===== src/rtl/rom_reader.sv =====
// Burst reader: walks a range of a combinational ROM and streams the words
// out through a 2-entry FIFO with a valid/ready handshake.
module rom_reader #(
    parameter int DATA_WIDTH = 16,
    parameter int ADDR_WIDTH = 8,
    parameter int WORDS      = 5
) (
    input  logic                  clk_i,
    input  logic                  rst_ni,
    input  logic                  start_i,
    input  logic [ADDR_WIDTH-1:0] base_addr_i,
    input  logic [ADDR_WIDTH:0]   len_i,
    output logic [ADDR_WIDTH-1:0] rom_addr_o,
    input  logic [DATA_WIDTH-1:0] rom_data_i,
    output logic [DATA_WIDTH-1:0] data_o,
    output logic                  valid_o,
    input  logic                  ready_i,
    output logic                  last_o,
    output logic                  busy_o,
    output logic                  done_o,
    output logic                  err_o
);

    typedef enum logic [1:0] {
        S_IDLE  = 2'd0,
        S_FETCH = 2'd1,
        S_DRAIN = 2'd2
    } state_t;

    localparam logic [ADDR_WIDTH+1:0] WORDS_L   = (ADDR_WIDTH+2)'(WORDS);
    localparam logic [ADDR_WIDTH-1:0] ADDR_ZERO = {ADDR_WIDTH{1'b0}};
    localparam logic [ADDR_WIDTH-1:0] ADDR_ONE  = {{(ADDR_WIDTH-1){1'b0}}, 1'b1};
    localparam logic [ADDR_WIDTH:0]   REM_ZERO  = {(ADDR_WIDTH+1){1'b0}};
    localparam logic [ADDR_WIDTH:0]   REM_ONE   = {{ADDR_WIDTH{1'b0}}, 1'b1};

    state_t                  state_r;
    logic [ADDR_WIDTH-1:0]   addr_r;
    logic [ADDR_WIDTH:0]     rem_r;
    logic                    busy_r;
    logic                    done_r;
    logic                    err_r;

    // FIFO kept as head/tail registers so the stream outputs come straight from flops
    logic                    head_v_r;
    logic                    tail_v_r;
    logic [DATA_WIDTH-1:0]   head_data_r;
    logic [DATA_WIDTH-1:0]   tail_data_r;
    logic                    head_last_r;
    logic                    tail_last_r;

    logic                    pop_s;
    logic                    push_s;
    logic                    push_last_s;
    logic [ADDR_WIDTH+1:0]   end_addr_s;

    // Handshake decode and burst range computation
    always_comb begin
        pop_s       = head_v_r & ready_i;
        push_s      = (state_r == S_FETCH) & (~(head_v_r & tail_v_r) | pop_s);
        push_last_s = (rem_r == REM_ONE);
        end_addr_s  = {2'b00, base_addr_i} + {1'b0, len_i};
    end

    // Two-entry FIFO: pop promotes tail to head, push fills the first free slot
    always_ff @(posedge clk_i or negedge rst_ni) begin
        if (!rst_ni) begin
            head_v_r    <= 1'b0;
            tail_v_r    <= 1'b0;
            head_data_r <= {DATA_WIDTH{1'b0}};
            tail_data_r <= {DATA_WIDTH{1'b0}};
            head_last_r <= 1'b0;
            tail_last_r <= 1'b0;
        end else if (pop_s) begin
            if (tail_v_r) begin
                head_data_r <= tail_data_r;
                head_last_r <= tail_last_r;
                if (push_s) begin
                    tail_data_r <= rom_data_i;
                    tail_last_r <= push_last_s;
                end else begin
                    tail_v_r    <= 1'b0;
                end
            end else if (push_s) begin
                head_data_r <= rom_data_i;
                head_last_r <= push_last_s;
            end else begin
                head_v_r    <= 1'b0;
            end
        end else if (push_s) begin
            if (!head_v_r) begin
                head_v_r    <= 1'b1;
                head_data_r <= rom_data_i;
                head_last_r <= push_last_s;
            end else begin
                tail_v_r    <= 1'b1;
                tail_data_r <= rom_data_i;
                tail_last_r <= push_last_s;
            end
        end else begin
            head_v_r    <= head_v_r;
        end
    end

    // Burst control FSM with registered status pulses
    always_ff @(posedge clk_i or negedge rst_ni) begin
        if (!rst_ni) begin
            state_r <= S_IDLE;
            addr_r  <= ADDR_ZERO;
            rem_r   <= REM_ZERO;
            busy_r  <= 1'b0;
            done_r  <= 1'b0;
            err_r   <= 1'b0;
        end else begin
            done_r <= pop_s & head_last_r;
            err_r  <= 1'b0;
            case (state_r)
                S_IDLE: begin
                    if (start_i) begin
                        if (len_i == REM_ZERO) begin
                            done_r <= 1'b1;
                        end else if (end_addr_s > WORDS_L) begin
                            err_r <= 1'b1;
                        end else begin
                            state_r <= S_FETCH;
                            busy_r  <= 1'b1;
                            addr_r  <= base_addr_i;
                            rem_r   <= len_i;
                        end
                    end
                end
                S_FETCH: begin
                    if (push_s) begin
                        addr_r <= addr_r + ADDR_ONE;
                        rem_r  <= rem_r - REM_ONE;
                        if (push_last_s) begin
                            state_r <= S_DRAIN;
                        end
                    end
                end
                S_DRAIN: begin
                    if (pop_s && !tail_v_r) begin
                        state_r <= S_IDLE;
                        busy_r  <= 1'b0;
                    end
                end
                default: begin
                    state_r <= S_IDLE;
                    busy_r  <= 1'b0;
                end
            endcase
        end
    end

    assign rom_addr_o = addr_r;
    assign data_o     = head_data_r;
    assign last_o     = head_last_r;
    assign valid_o    = head_v_r;
    assign busy_o     = busy_r;
    assign done_o     = done_r;
    assign err_o      = err_r;

endmodule

===== config.mk =====
export PLATFORM = ihp-sg13g2
export DESIGN_NAME = rom_reader
export DESIGN_NICKNAME = d
export VERILOG_FILES = /design/src/rtl/rom_reader.sv
export SDC_FILE = /design/constraint.sdc
export NUM_CORES = 1
export LEC_CHECK = 0
export ABC_AREA = 1
export BUFFER_PORTS_ARGS = -buffer_cell sg13g2_buf_4
export CORE_MARGIN = 20
export CORE_UTILIZATION = 46
export DETAILED_ROUTE_END_ITERATION = 7
export PLACE_DENSITY = 0.66
export SLEW_MARGIN = 20
export SYNTH_ARGS = -nofsm -noshare
export SYNTH_HDL_FRONTEND = slang
export SYNTH_SLANG_ARGS = --single-unit

===== constraint.sdc =====
create_clock -name clk_i -period 1.9 [get_ports clk_i]
set_input_delay 0.095 -clock clk_i [delete_from_list [all_inputs] [get_ports clk_i]]
set_output_delay 0.095 -clock clk_i [all_outputs]
set_load 0.01 [all_outputs]

==> results of run 1 <==
sequential cells by signal (all words and copies together), names as in the netlist:
register     flops
tail_v_r         1
done_o           1
valid_o          1
tail_data_r     16
rom_addr_o       8
busy_o           1
state_r          2
tail_last_r      1
err_o            1
data_o          16
last_o           1
rem_r            9
worst min-delay path by stage:
stage / startpoint / endpoint / slack (ns) / cells after the start
floorplan: rst_ni / busy_o / 0.19 / 0
global placement: tail_data_r[9] / tail_data_r[9] / 0.28 / 2
detailed placement: tail_data_r[5] / tail_data_r[5] / 0.28 / 2
CTS: len_i[4] / rem_r[4] / 0.01 / 3
global route: len_i[4] / rem_r[4] / 0.01 / 3
finish: len_i[4] / rem_r[4] / 0.02 / 3
per-stage QoR:
step / cells / utilization [%] / power [uW]
global route: 491 / 62.4 / 5760
detailed placement: 451 / 56.3 / 4430
global placement: 451 / 56.3 / 4390
floorplan: 374 / - / 3780
finish: 491 / 62.4 / 5420
CTS: 491 / 62.4 / 5460
per-layer routing:
| metal | vias to the layer above | wire (um) | track usage [%] | share of wire (%) |
|---|---|---|---|---|
| Metal2 | 1209 | 5600 | 17.1 | 53 |
| Metal5 | - | 0 | 0 | 0 |
| Metal4 | 0 | 257 | 0 | 2.4 |
| Metal3 | 43 | 4640 | 10.5 | 44 |
| Metal1 | 1479 | - | - | - |
area by class of cell:
type | count | share of cell area (%)
clock buffers | 17 | 5.45
clock inverters | 6 | 0.454
inverters | 51 | 4.06
multi-input cells | 249 | 30.7
flip-flops and latches | 58 | 39.5
repair buffers | 110 | 19.8
report_power, final:
group	internal [uW]	total [uW]	switching, uW
clock	642	997	355
combinational	766	1720	956
sequential	2460	2700	237
total	3870	5420	1550
critical path: cells and delay by family (launching register included):
| family | cells | cell delay (ns) |
|---|---|---|
| flops | 1 | 0.20 |
| compound gates | 2 | 0.23 |
| simple gates | 2 | 0.23 |
| buf+inv | 4 | 0.63 |
layout by cell type, fill, tap and decap left out, drive strengths merged, types with 2 or more instances in the layout:
cell type / n
nor2: 49
xnor2: 5
dlygate4sd3: 17
nand2: 67
o21ai: 50
a21oi: 42
nor4: 2
inv: 57
dfrbpq: 58
nand3: 16
buf: 110
nand4: 2
nand2b: 3
nor3: 4
mux2: 2
nor2b: 2
repair_timing:
| action | 4_1_cts | 5_1_grt |
|---|---|---|
| endpoints found under the hold margin | 18 | 0 |
| gates resized for setup | 0 | 0 |
| hold buffers | 17 | 0 |
logic make-up (layout without fill, tap and decap cells):
family / Yosys count / after routing
AND/OR/NAND/NOR: 147 / 147
AO/OA/AOI/OAI: 94 / 94
XOR/XNOR: 6 / 6
flip-flops: 58 / 58
buffers and inverters: 67 / 184
multiplexers: 2 / 2
==> load_flow_metrics.sql, run 1 <==
INSERT INTO impl_metrics (metric_group, metric, value, unit) VALUES
('global_route', 'grt_first_pass_wirelength', '16.8', 'mm'),
('worst_setup_path', 'worstPathMaxFanout', '8', ''),
('finish', 'design.final.nets', '524', ''),
('status', 'failed_checks', 'fanout limit', ''),
('cts', 'cts_num_sinks', '58', ''),
('timing', 'hold-worst-slack', '0.0162', 'ns'),
('cts', 'clock_path_buffers', '2', ''),
('worst_setup_path', 'critical_path.max_stage_delay', '0.20', 'ns'),
('finish', 'antenna_cells', '0', ''),
('yosys', 'synth.area.top_cells', 'dfrbpq_1 (52%), o21ai_1 (8.2%), nand2_1 (8.2%)', ''),
('floorplan', 'die_h', '149', 'um'),
('power', 'cellLeakagePower', '0.327', 'uW'),
('worst_setup_path', 'critPathLaunchType', 'flip-flop', ''),
('worst_setup_path', 'critPathCapture', 'data_o[8]', ''),
('timing', 'finalCritPeriodShare', '75.0', '%'),
('placed_design', 'dpl_worst_slack', '0.510', 'ns'),
('yosys', 'syn-instance-count', '374', ''),
('yosys', 'ys_dominant_reg_cell', 'dfrbpq_1', ''),
('timing', 'final-setup-viol-count', '0', ''),
('yosys', 'synth_top_cell_area_share', '51.5', '%'),
('finish', 'multi_input_logic_area', '2210', 'um2'),
('finish', 'areaGrowthSynthToFinish', '30.4', '%'),
('min_path', 'hold_class', 'primary input to flip-flop', ''),
('global_route', 'gr-usage-all-layers', '6.71', '%'),
('yosys', 'synth_compound_gate_area_share', '15.9', '%'),
('floorplan', 'rows', '28', ''),
('drt', 'route.final.wire_length', '10.5', 'mm'),
('flow_run', 'maxCapViolCount', '0', ''),
('cts', 'tritoncts', 'done', ''),
('cts', 'worstSkewPairLatency', '0.32', 'ns'),
('cts', 'clock-root-buffer', 'buf_4', ''),
('finish', 'final_layout_size_suffix_gt1_share', '21.6', '%'),
('power', 'power_density', '753', 'nW/um2'),
('timing', 'finClkSkew', '0.00289', 'ns'),
('finish', 'layout.cell_area.non_filler', '7190', 'um2'),
('power', 'vdd.ir_drop.worst', '0.00837', 'V'),
('placed_design', 'io_buffer_count', '65', ''),
('drt', 'drt_first_pass_iters', '4', ''),
('worst_setup_path', 'slowest_stage', 'dfrbpq_1', ''),
('floorplan', 'initial_utilization', '47.8', '%'),
('timing', 'min_period', '1.42', 'ns'),
('yosys', 'avgSynthCellArea', '14.7', 'um2'),
('placed_design', 'place.detailed.hpwl', '8.32', 'mm'),
('yosys', 'ff_latch_count_synth', '58', ''),
('timing', 'max_freq', '0.702', 'GHz'),
('yosys', 'synthMostInstantiatedCell', 'nand2_1', ''),
('global_route', 'grt_pass1_vias', '2818', ''),
('worst_setup_path', 'critPathKind', 'flip-flop to flip-flop', ''),
('worst_setup_path', 'critPathLaunch', 'state_r[0]', ''),
('cts', 'cts_made_buffers', '17', ''),
('drt', 'viasPerCell', '5.56', ''),
('yosys', 'yosys.cell_types.count', '29', ''),
('timing', 'pnr_worst_setup_slack', '0.475', 'ns'),
('global_route', 'grt_start_max_net_pins', '17', ''),
('floorplan', 'tap_cells', '0', ''),
('worst_setup_path', 'worst_r2r_startpoint', 'state_r[0]', ''),
('drt', 'drt.antenna.violating_nets', '0', ''),
('worst_setup_path', 'worstPathRequired', '2.09', 'ns'),
('timing', 'tightest_slew', '0.345', 'ns'),
('floorplan', 'chipWidth', '149', 'um'),
('yosys', 'dominant_combinational_cell_family_by_area_after_synthesis', 'simple AND/OR/NAND/NOR gates', ''),
('yosys', 'synth.cell_area', '5510', 'um2'),
('floorplan', 'coreArea', '11500', 'um2'),
('yosys', 'yosys_warnings', '1', ''),
('drt', 'routed_length_per_placed_instance', '21.4', 'um'),
('status', 'status', 'complete, but fails checks', ''),
('timing', 'number_of_max_fanout_violations_in_the_final_report', '1', ''),
('timing', 'relSlewSlack', '86.2', '%'),
('finish', 'layout.filler_cells', '586', ''),
('yosys', 'synth.net_count', '411', ''),
('yosys', 'synth.yosys.seq_area_share', '51.5', '%');
(Power assumes the default switching activity.)
==> run 2, diff against run 1 <==
==> constraint.sdc (replaced) <==
create_clock -name clk_i -period 1.35 [get_ports clk_i]
set_input_delay 0.0675 -clock clk_i [delete_from_list [all_inputs] [get_ports clk_i]]
set_output_delay 0.0675 -clock clk_i [all_outputs]
set_load 0.01 [all_outputs]
==> load_flow_metrics.sql, run 2 (same netlist as run 1, synthesis figures left out) <==
INSERT INTO impl_metrics (metric_group, metric, value, unit) VALUES
('status', 'status', 'complete, but fails checks', ''),
('status', 'failed_checks', 'fanout limit', ''),
('global_route', 'grt_start_max_net_pins', '17', ''),
('timing', 'finClkSkew', '0.00350', 'ns'),
('drt', 'route.final.wire_length', '10.9', 'mm'),
('worst_setup_path', 'reg2reg_depth', '8', ''),
('worst_setup_path', 'worstPathMaxFanout', '8', ''),
('global_route', 'grt_first_pass_wirelength', '17.8', 'mm'),
('timing', 'tightest_slew', '0.250', 'ns'),
('cts', 'worstSkewPairLatency', '0.33', 'ns'),
('cts', 'clock-root-buffer', 'buf_4', ''),
('finish', 'antenna_cells', '0', ''),
('placed_design', 'numPlacedInstances', '461', ''),
('worst_setup_path', 'end_kind', 'flip-flop', ''),
('floorplan', 'tap_cells', '0', ''),
('global_route', 'grt-ovfl-total', '0', ''),
('floorplan', 'coreArea', '11500', 'um2'),
('power', 'power.clock.fraction', '18.1', '%'),
('power', 'power_density', '1040', 'nW/um2'),
('worst_setup_path', 'timing.critical_path.arrival', '1.40', 'ns'),
('floorplan', 'dieArea', '22300', 'um2'),
('drt', 'drt_first_pass_iters', '4', ''),
('finish', 'areaGrowthSynthToFinish', '35.0', '%'),
('timing', 'min_period', '1.20', 'ns'),
('cts', 'cts_made_buffers', '17', ''),
('cts', 'clk_transition_reported_paths', '0.03', 'ns'),
('power', 'p_sw', '2230', 'uW'),
('worst_setup_path', 'critPathCapture', 'rom_addr_o[4]', ''),
('power', 'vdd.ir_drop.worst', '0.0107', 'V'),
('worst_setup_path', 'worstPathRequired', '1.55', 'ns'),
('finish', 'layout.cell_area.non_filler', '7440', 'um2'),
('drt', 'initialDrtViolationCount', '135', ''),
('floorplan', 'chipWidth', '149', 'um'),
('placed_design', 'place_area', '6570', 'um2'),
('timing', 'relSlewSlack', '90.0', '%'),
('timing', 'timing_max_transition_violations_final', '0', ''),
('power', 'power_frac_seq', '49.2', '%'),
('timing', 'number_of_max_fanout_violations_in_the_final_report', '1', ''),
('finish', 'layout_commonest_cell', 'buf_4', ''),
('cts', 'tritoncts', 'done', ''),
('global_route', 'grt_antenna_before_repair', '0', ''),
('drt', 'viasPerCell', '5.60', ''),
('timing', 'tns', '0', 'ns'),
('floorplan', 'die_h', '149', 'um'),
('finish', 'design.final.nets', '544', ''),
('drt', 'route.vias.total', '2862', ''),
('power', 'cellInternalPower', '5530', 'uW'),
('global_route', 'grt_pass1_vias', '2948', ''),
('worst_setup_path', 'critical_path.reg2reg.endpoint', 'rom_addr_o[4]', ''),
('floorplan', 'ioPinCount', '66', ''),
('worst_setup_path', 'critPathLaunchType', 'flip-flop', ''),
('finish', 'layout.cells.most_common_list', 'buf_4 (67), nand2_1 (62), dfrbpq_1 (58)', ''),
('cts', 'cts_num_sinks', '58', ''),
('drt', 'number_of_remaining_drc_errors', '0', ''),
('finish', 'final_cell_count_no_fill', '511', ''),
('worst_setup_path', 'critPathLaunch', 'state_r[0]', ''),
('worst_setup_path', 'worst_r2r_startpoint', 'state_r[0]', ''),
('drt', 'drt.antenna.violating_nets', '0', ''),
('worst_setup_path', 'reg2reg_setup_slack', '0.15', 'ns'),
('timing', 'grt_setup_unrepaired', 'false', ''),
('placed_design', 'globalplace.congestion', '0.521', ''),
('power', 'power_frac_comb', '32.7', '%'),
('cts', 'cts-htree-levels', '4', ''),
('cts', 'clock_path_buffers', '2', ''),
('timing', 'finalCritPeriodShare', '89.0', '%'),
('worst_setup_path', 'critPathKind', 'flip-flop to flip-flop', ''),
('placed_design', 'io_buffer_count', '65', ''),
('power', 'netSwitchingFraction', '28.7', '%'),
('min_path', 'hold_class', 'primary input to flip-flop', ''),
('floorplan', 'rows', '28', ''),
('floorplan', 'initial_utilization', '47.8', '%'),
('timing', 'finalHoldViolCount', '0', ''),
('drt', 'routed_length_per_placed_instance', '21.3', 'um'),
('timing', 'max_freq', '0.832', 'GHz'),
('power', 'cellLeakagePower', '0.313', 'uW'),
('placed_design', 'place.detailed.hpwl', '8.37', 'mm'),
('global_route', 'gr-usage-all-layers', '7.09', '%'),
('timing', 'final-setup-viol-count', '0', ''),
('finish', 'final_layout_size_suffix_gt1_share', '21.9', '%'),
('flow_run', 'maxCapViolCount', '0', '');
[run 2: power by group through the flow]
| stage | Sequential (uW) | Combinational (uW) | Clock (uW) |
|---|---|---|---|
| 3_5_place_dp | 3840 | 2470 | 0 |
| 6_report | 3820 | 2540 | 1410 |
| 3_3_place_gp | 3820 | 2440 | 0 |
| 4_1_cts | 3820 | 2540 | 1430 |
| 2_1_floorplan | 3820 | 1500 | 0 |
| 5_1_grt | 3880 | 2860 | 1520 |
[run 2: layer usage]
layer	GRT usage, %	vias up	part of all wire, %	wire (um)
Metal1	-	1525	-	-
Metal2	18.3	1285	54	5840
Metal3	11.0	52	44	4800
Metal4	0	0	2.2	238
Metal5	0	-	0	0
[run 2: how the worst min path moves through the flow]
stage | cells past startpoint | to | from | slack, ns
final | 5 | rom_addr_o[3] | base_addr_i[3] | 0.01
after global routing | 5 | rem_r[1] | len_i[1] | 0.006
after CTS | 5 | rom_addr_o[3] | base_addr_i[3] | 0.002
after detailed placement | 3 | tail_data_r[9] | rom_data_i[9] | 0.26
after global placement | 3 | tail_data_r[14] | rom_data_i[14] | 0.26
after floorplan | 0 | busy_o | rst_ni | 0.16
[run 2: area by class of cell]
class                      count  area (um2)
multi-input combinational    249        2210
clock buffer                  17         392
sequential                    58        2840
timing repair buffer         130        1680
clock inverter                 6        32.7
inverter                      51         292
fill                         589        4090
[run 2: metrics by stage]
step / hold slack (ns) / utilization [%] / total power (uW) / worst slack [ns]
finish: 0.0135 / 64.6 / 7760 / 0.148
global route: 0.00589 / 64.6 / 8270 / 0.0000189
CTS: 0.00155 / 64.5 / 7790 / 0.0974
detailed placement: 0.259 / 57.0 / 6300 / 0.121
global placement: 0.259 / 57.0 / 6260 / 0.122
floorplan: 0.165 / - / 5320 / 0.369
[run 2: what timing repair did]
action,CTS,global route
hold buffers,27,0
gates resized for setup,0,2
endpoints found under the hold margin,37,0
setup buffers,0,1
setup endpoints to repair,0,8
[run 2: critical path, stage by stage, from the launching register on]
cell and delay, ns:
dfrbpq_1 0.20, inv_1 0.04, nor2_1 0.16, buf_1 0.18
buf_1 0.20, nand3_1 0.13, o21ai_1 0.06, nand2_1 0.07
o21ai_1 0.04
==> run 3, diff against run 2 <==
--- a/config.mk
+++ b/config.mk
@@ -7,7 +7,7 @@
 export LEC_CHECK = 0
 export ABC_AREA = 1
 export BUFFER_PORTS_ARGS = -buffer_cell sg13g2_buf_4
-export CORE_MARGIN = 20
+export CORE_MARGIN = 25
 export CORE_UTILIZATION = 46
 export DETAILED_ROUTE_END_ITERATION = 7
 export PLACE_DENSITY = 0.66
==> load_flow_metrics.sql, run 3 (same netlist as run 1, synthesis figures left out) <==
INSERT INTO impl_metrics (metric_group, metric, value, unit) VALUES
('global_route', 'grt-ovfl-total', '0', ''),
('worst_setup_path', 'reg2reg_depth', '10', ''),
('drt', 'viasPerCell', '5.47', ''),
('floorplan', 'ioPinCount', '66', ''),
('worst_setup_path', 'critPathLaunch', 'len_i[6]', ''),
('timing', 'max_freq', '0.833', 'GHz'),
('drt', 'drt.antenna.violating_nets', '0', ''),
('cts', 'cts-htree-levels', '4', ''),
('placed_design', 'io_buffer_count', '65', ''),
('global_route', 'grt_antenna_before_repair', '0', ''),
('worst_setup_path', 'crit_path_cell_trace', 'dlygate4sd3_1 -> buf_4 -> inv_4 -> nand2_2 -> nor2_2 -> nand2_2 -> nor2_2 -> nand3_1 -> a21oi_2 -> buf_1 -> nand2_1 -> o21ai_1', ''),
('timing', 'tns', '0', 'ns'),
('worst_setup_path', 'critical_path.max_stage_delay', '0.36', 'ns'),
('flow_run', 'maxCapViolCount', '0', ''),
('drt', 'routed_length_per_placed_instance', '21.8', 'um'),
('worst_setup_path', 'critPathKind', 'primary input to flip-flop', ''),
('worst_setup_path', 'critical_path.n_buffers_inverters', '4', ''),
('status', 'failed_checks', 'fanout limit', ''),
('drt', 'route.final.wire_length', '11.2', 'mm'),
('timing', 'finalHoldViolCount', '0', ''),
('timing', 'pnr_worst_setup_slack', '0.149', 'ns'),
('timing', 'number_of_max_fanout_violations_in_the_final_report', '1', ''),
('placed_design', 'globalplace.congestion', '0.510', ''),
('floorplan', 'coreArea', '11500', 'um2'),
('drt', 'initialDrtViolationCount', '141', ''),
('worst_setup_path', 'critPathLaunchType', 'primary input', ''),
('finish', 'final_layout_size_suffix_gt1_share', '21.7', '%'),
('worst_setup_path', 'critical-path-top-delay-family', 'buffers and inverters', ''),
('min_path', 'hold_class', 'primary input to flip-flop', ''),
('finish', 'layout_commonest_cell', 'buf_4', ''),
('drt', 'drt_first_pass_iters', '4', ''),
('cts', 'cts_made_buffers', '17', ''),
('floorplan', 'initial_utilization', '47.8', '%'),
('worst_setup_path', 'worst_r2r_startpoint', 'valid_o', ''),
('floorplan', 'rows', '28', ''),
('worst_setup_path', 'crit_cells', '12', ''),
('worst_setup_path', 'worstPathMaxFanout', '7', ''),
('finish', 'layout.cells.most_common_list', 'buf_4 (66), nand2_1 (62), dfrbpq_1 (58)', ''),
('min_path', 'hold_depth', '5', ''),
('drt', 'route.vias.total', '2801', ''),
('worst_setup_path', 'worstPathRequired', '1.55', 'ns'),
('power', 'vdd.ir_drop.worst', '0.0221', 'V'),
('timing', 'tightest_slew', '0.339', 'ns'),
('timing', 'min_period', '1.20', 'ns'),
('finish', 'areaGrowthSynthToFinish', '35.0', '%'),
('cts', 'cts_num_sinks', '58', ''),
('worst_setup_path', 'reg2reg_setup_slack', '0.16', 'ns'),
('timing', 'relSlewSlack', '86.5', '%'),
('floorplan', 'chipWidth', '159', 'um'),
('timing', 'timing_max_transition_violations_final', '0', ''),
('global_route', 'grt_first_pass_wirelength', '18.2', 'mm'),
('min_path', 'min-delay-start', 'len_i[1]', ''),
('timing', 'grt_setup_unrepaired', 'false', ''),
('drt', 'number_of_remaining_drc_errors', '0', ''),
('global_route', 'grt_start_max_net_pins', '17', ''),
('floorplan', 'tap_cells', '0', ''),
('floorplan', 'die_h', '159', 'um'),
('power', 'design_power_total', '7730', 'uW'),
('timing', 'finalCritPeriodShare', '89.0', '%'),
('cts', 'clk_transition_reported_paths', '0.03', 'ns'),
('finish', 'antenna_cells', '0', ''),
('timing', 'final-setup-viol-count', '0', ''),
('finish', 'design.final.nets', '545', ''),
('status', 'status', 'complete, but fails checks', ''),
('placed_design', 'dpl_worst_slack', '0.157', 'ns'),
('cts', 'clock-root-buffer', 'buf_4', ''),
('cts', 'worstSkewPairLatency', '0.33', 'ns'),
('timing', 'finClkSkew', '0.00515', 'ns'),
('power', 'cellLeakagePower', '0.316', 'uW'),
('global_route', 'grt_pass1_vias', '2909', ''),
('global_route', 'gr-usage-all-layers', '6.23', '%'),
('power', 'power_density', '1040', 'nW/um2'),
('cts', 'clock_path_buffers', '2', ''),
('worst_setup_path', 'end_kind', 'flip-flop', ''),
('placed_design', 'place.detailed.hpwl', '8.85', 'mm'),
('floorplan', 'dieArea', '25400', 'um2'),
('worst_setup_path', 'timing.critical_path.arrival', '1.40', 'ns'),
('finish', 'layout.filler_cells', '571', ''),
('worst_setup_path', 'slowest_stage', 'dlygate4sd3_1', ''),
('cts', 'tritoncts', 'done', '');
## run 3: changes by cell type in the layout (fill, tap and decap cells not counted), sizes merged
cell	delta
buf	+1
## run 3: power breakdown
part	internal (uW)	switching (uW)	total, uW
Combinational	1140	1380	2520
Clock	904	502	1410
Sequential	3460	343	3810
## run 3: path summary, 6_finish.rpt
path / to
max: rem_r[2]
min in group asynchronous: tail_data_r[7]
max in group asynchronous: state_r[0]
min: rem_r[1]
min reg2reg: tail_data_r[11]
max reg2reg: tail_data_r[1]
## run 3: layout make-up
cell class / count / area, um2 / share of cell area [%]
Multi-Input combinational cell: 249 / 2210 / 29.7
Sequential cell: 58 / 2840 / 38.2
Timing Repair Buffer: 131 / 1670 / 22.5
Inverter: 51 / 292 / 3.92
Clock buffer: 17 / 392 / 5.26
Clock inverter: 6 / 32.7 / 0.439
## run 3: through the flow
step | hold slack (ns) | std cells | utilization, % | cell area [um2]
finish | 0.0149 | 512 | 64.6 | 7450
global placement | 0.261 | 462 | 57.0 | 6580
floorplan | 0.165 | 374 | - | 5510
detailed placement | 0.261 | 462 | 57.0 | 6580
CTS | 0.00434 | 512 | 64.5 | 7440
global route | 0.0129 | 512 | 64.6 | 7450
## run 3: layer usage
metal | vias to the layer above | wire length [um] | track usage [%]
Metal1 | 1527 | - | -
Metal2 | 1235 | 6110 | 15.8
Metal3 | 39 | 4850 | 9.74
Metal4 | 0 | 218 | 0
Metal5 | - | 0 | 0
## run 3: worst min-delay path, stage by stage
cell and delay (ns):
buf_4 0.06, inv_2 0.04, o21ai_1 0.06, nand2_1 0.04, o21ai_1 0.04
## run 3: what timing repair did
item                       in CTS  in global routing
resized for setup               0                  1
setup endpoints to repair       0                  2
setup buffers                   0                  0
hold endpoints to repair       34                  0
hold buffers                   27                  0
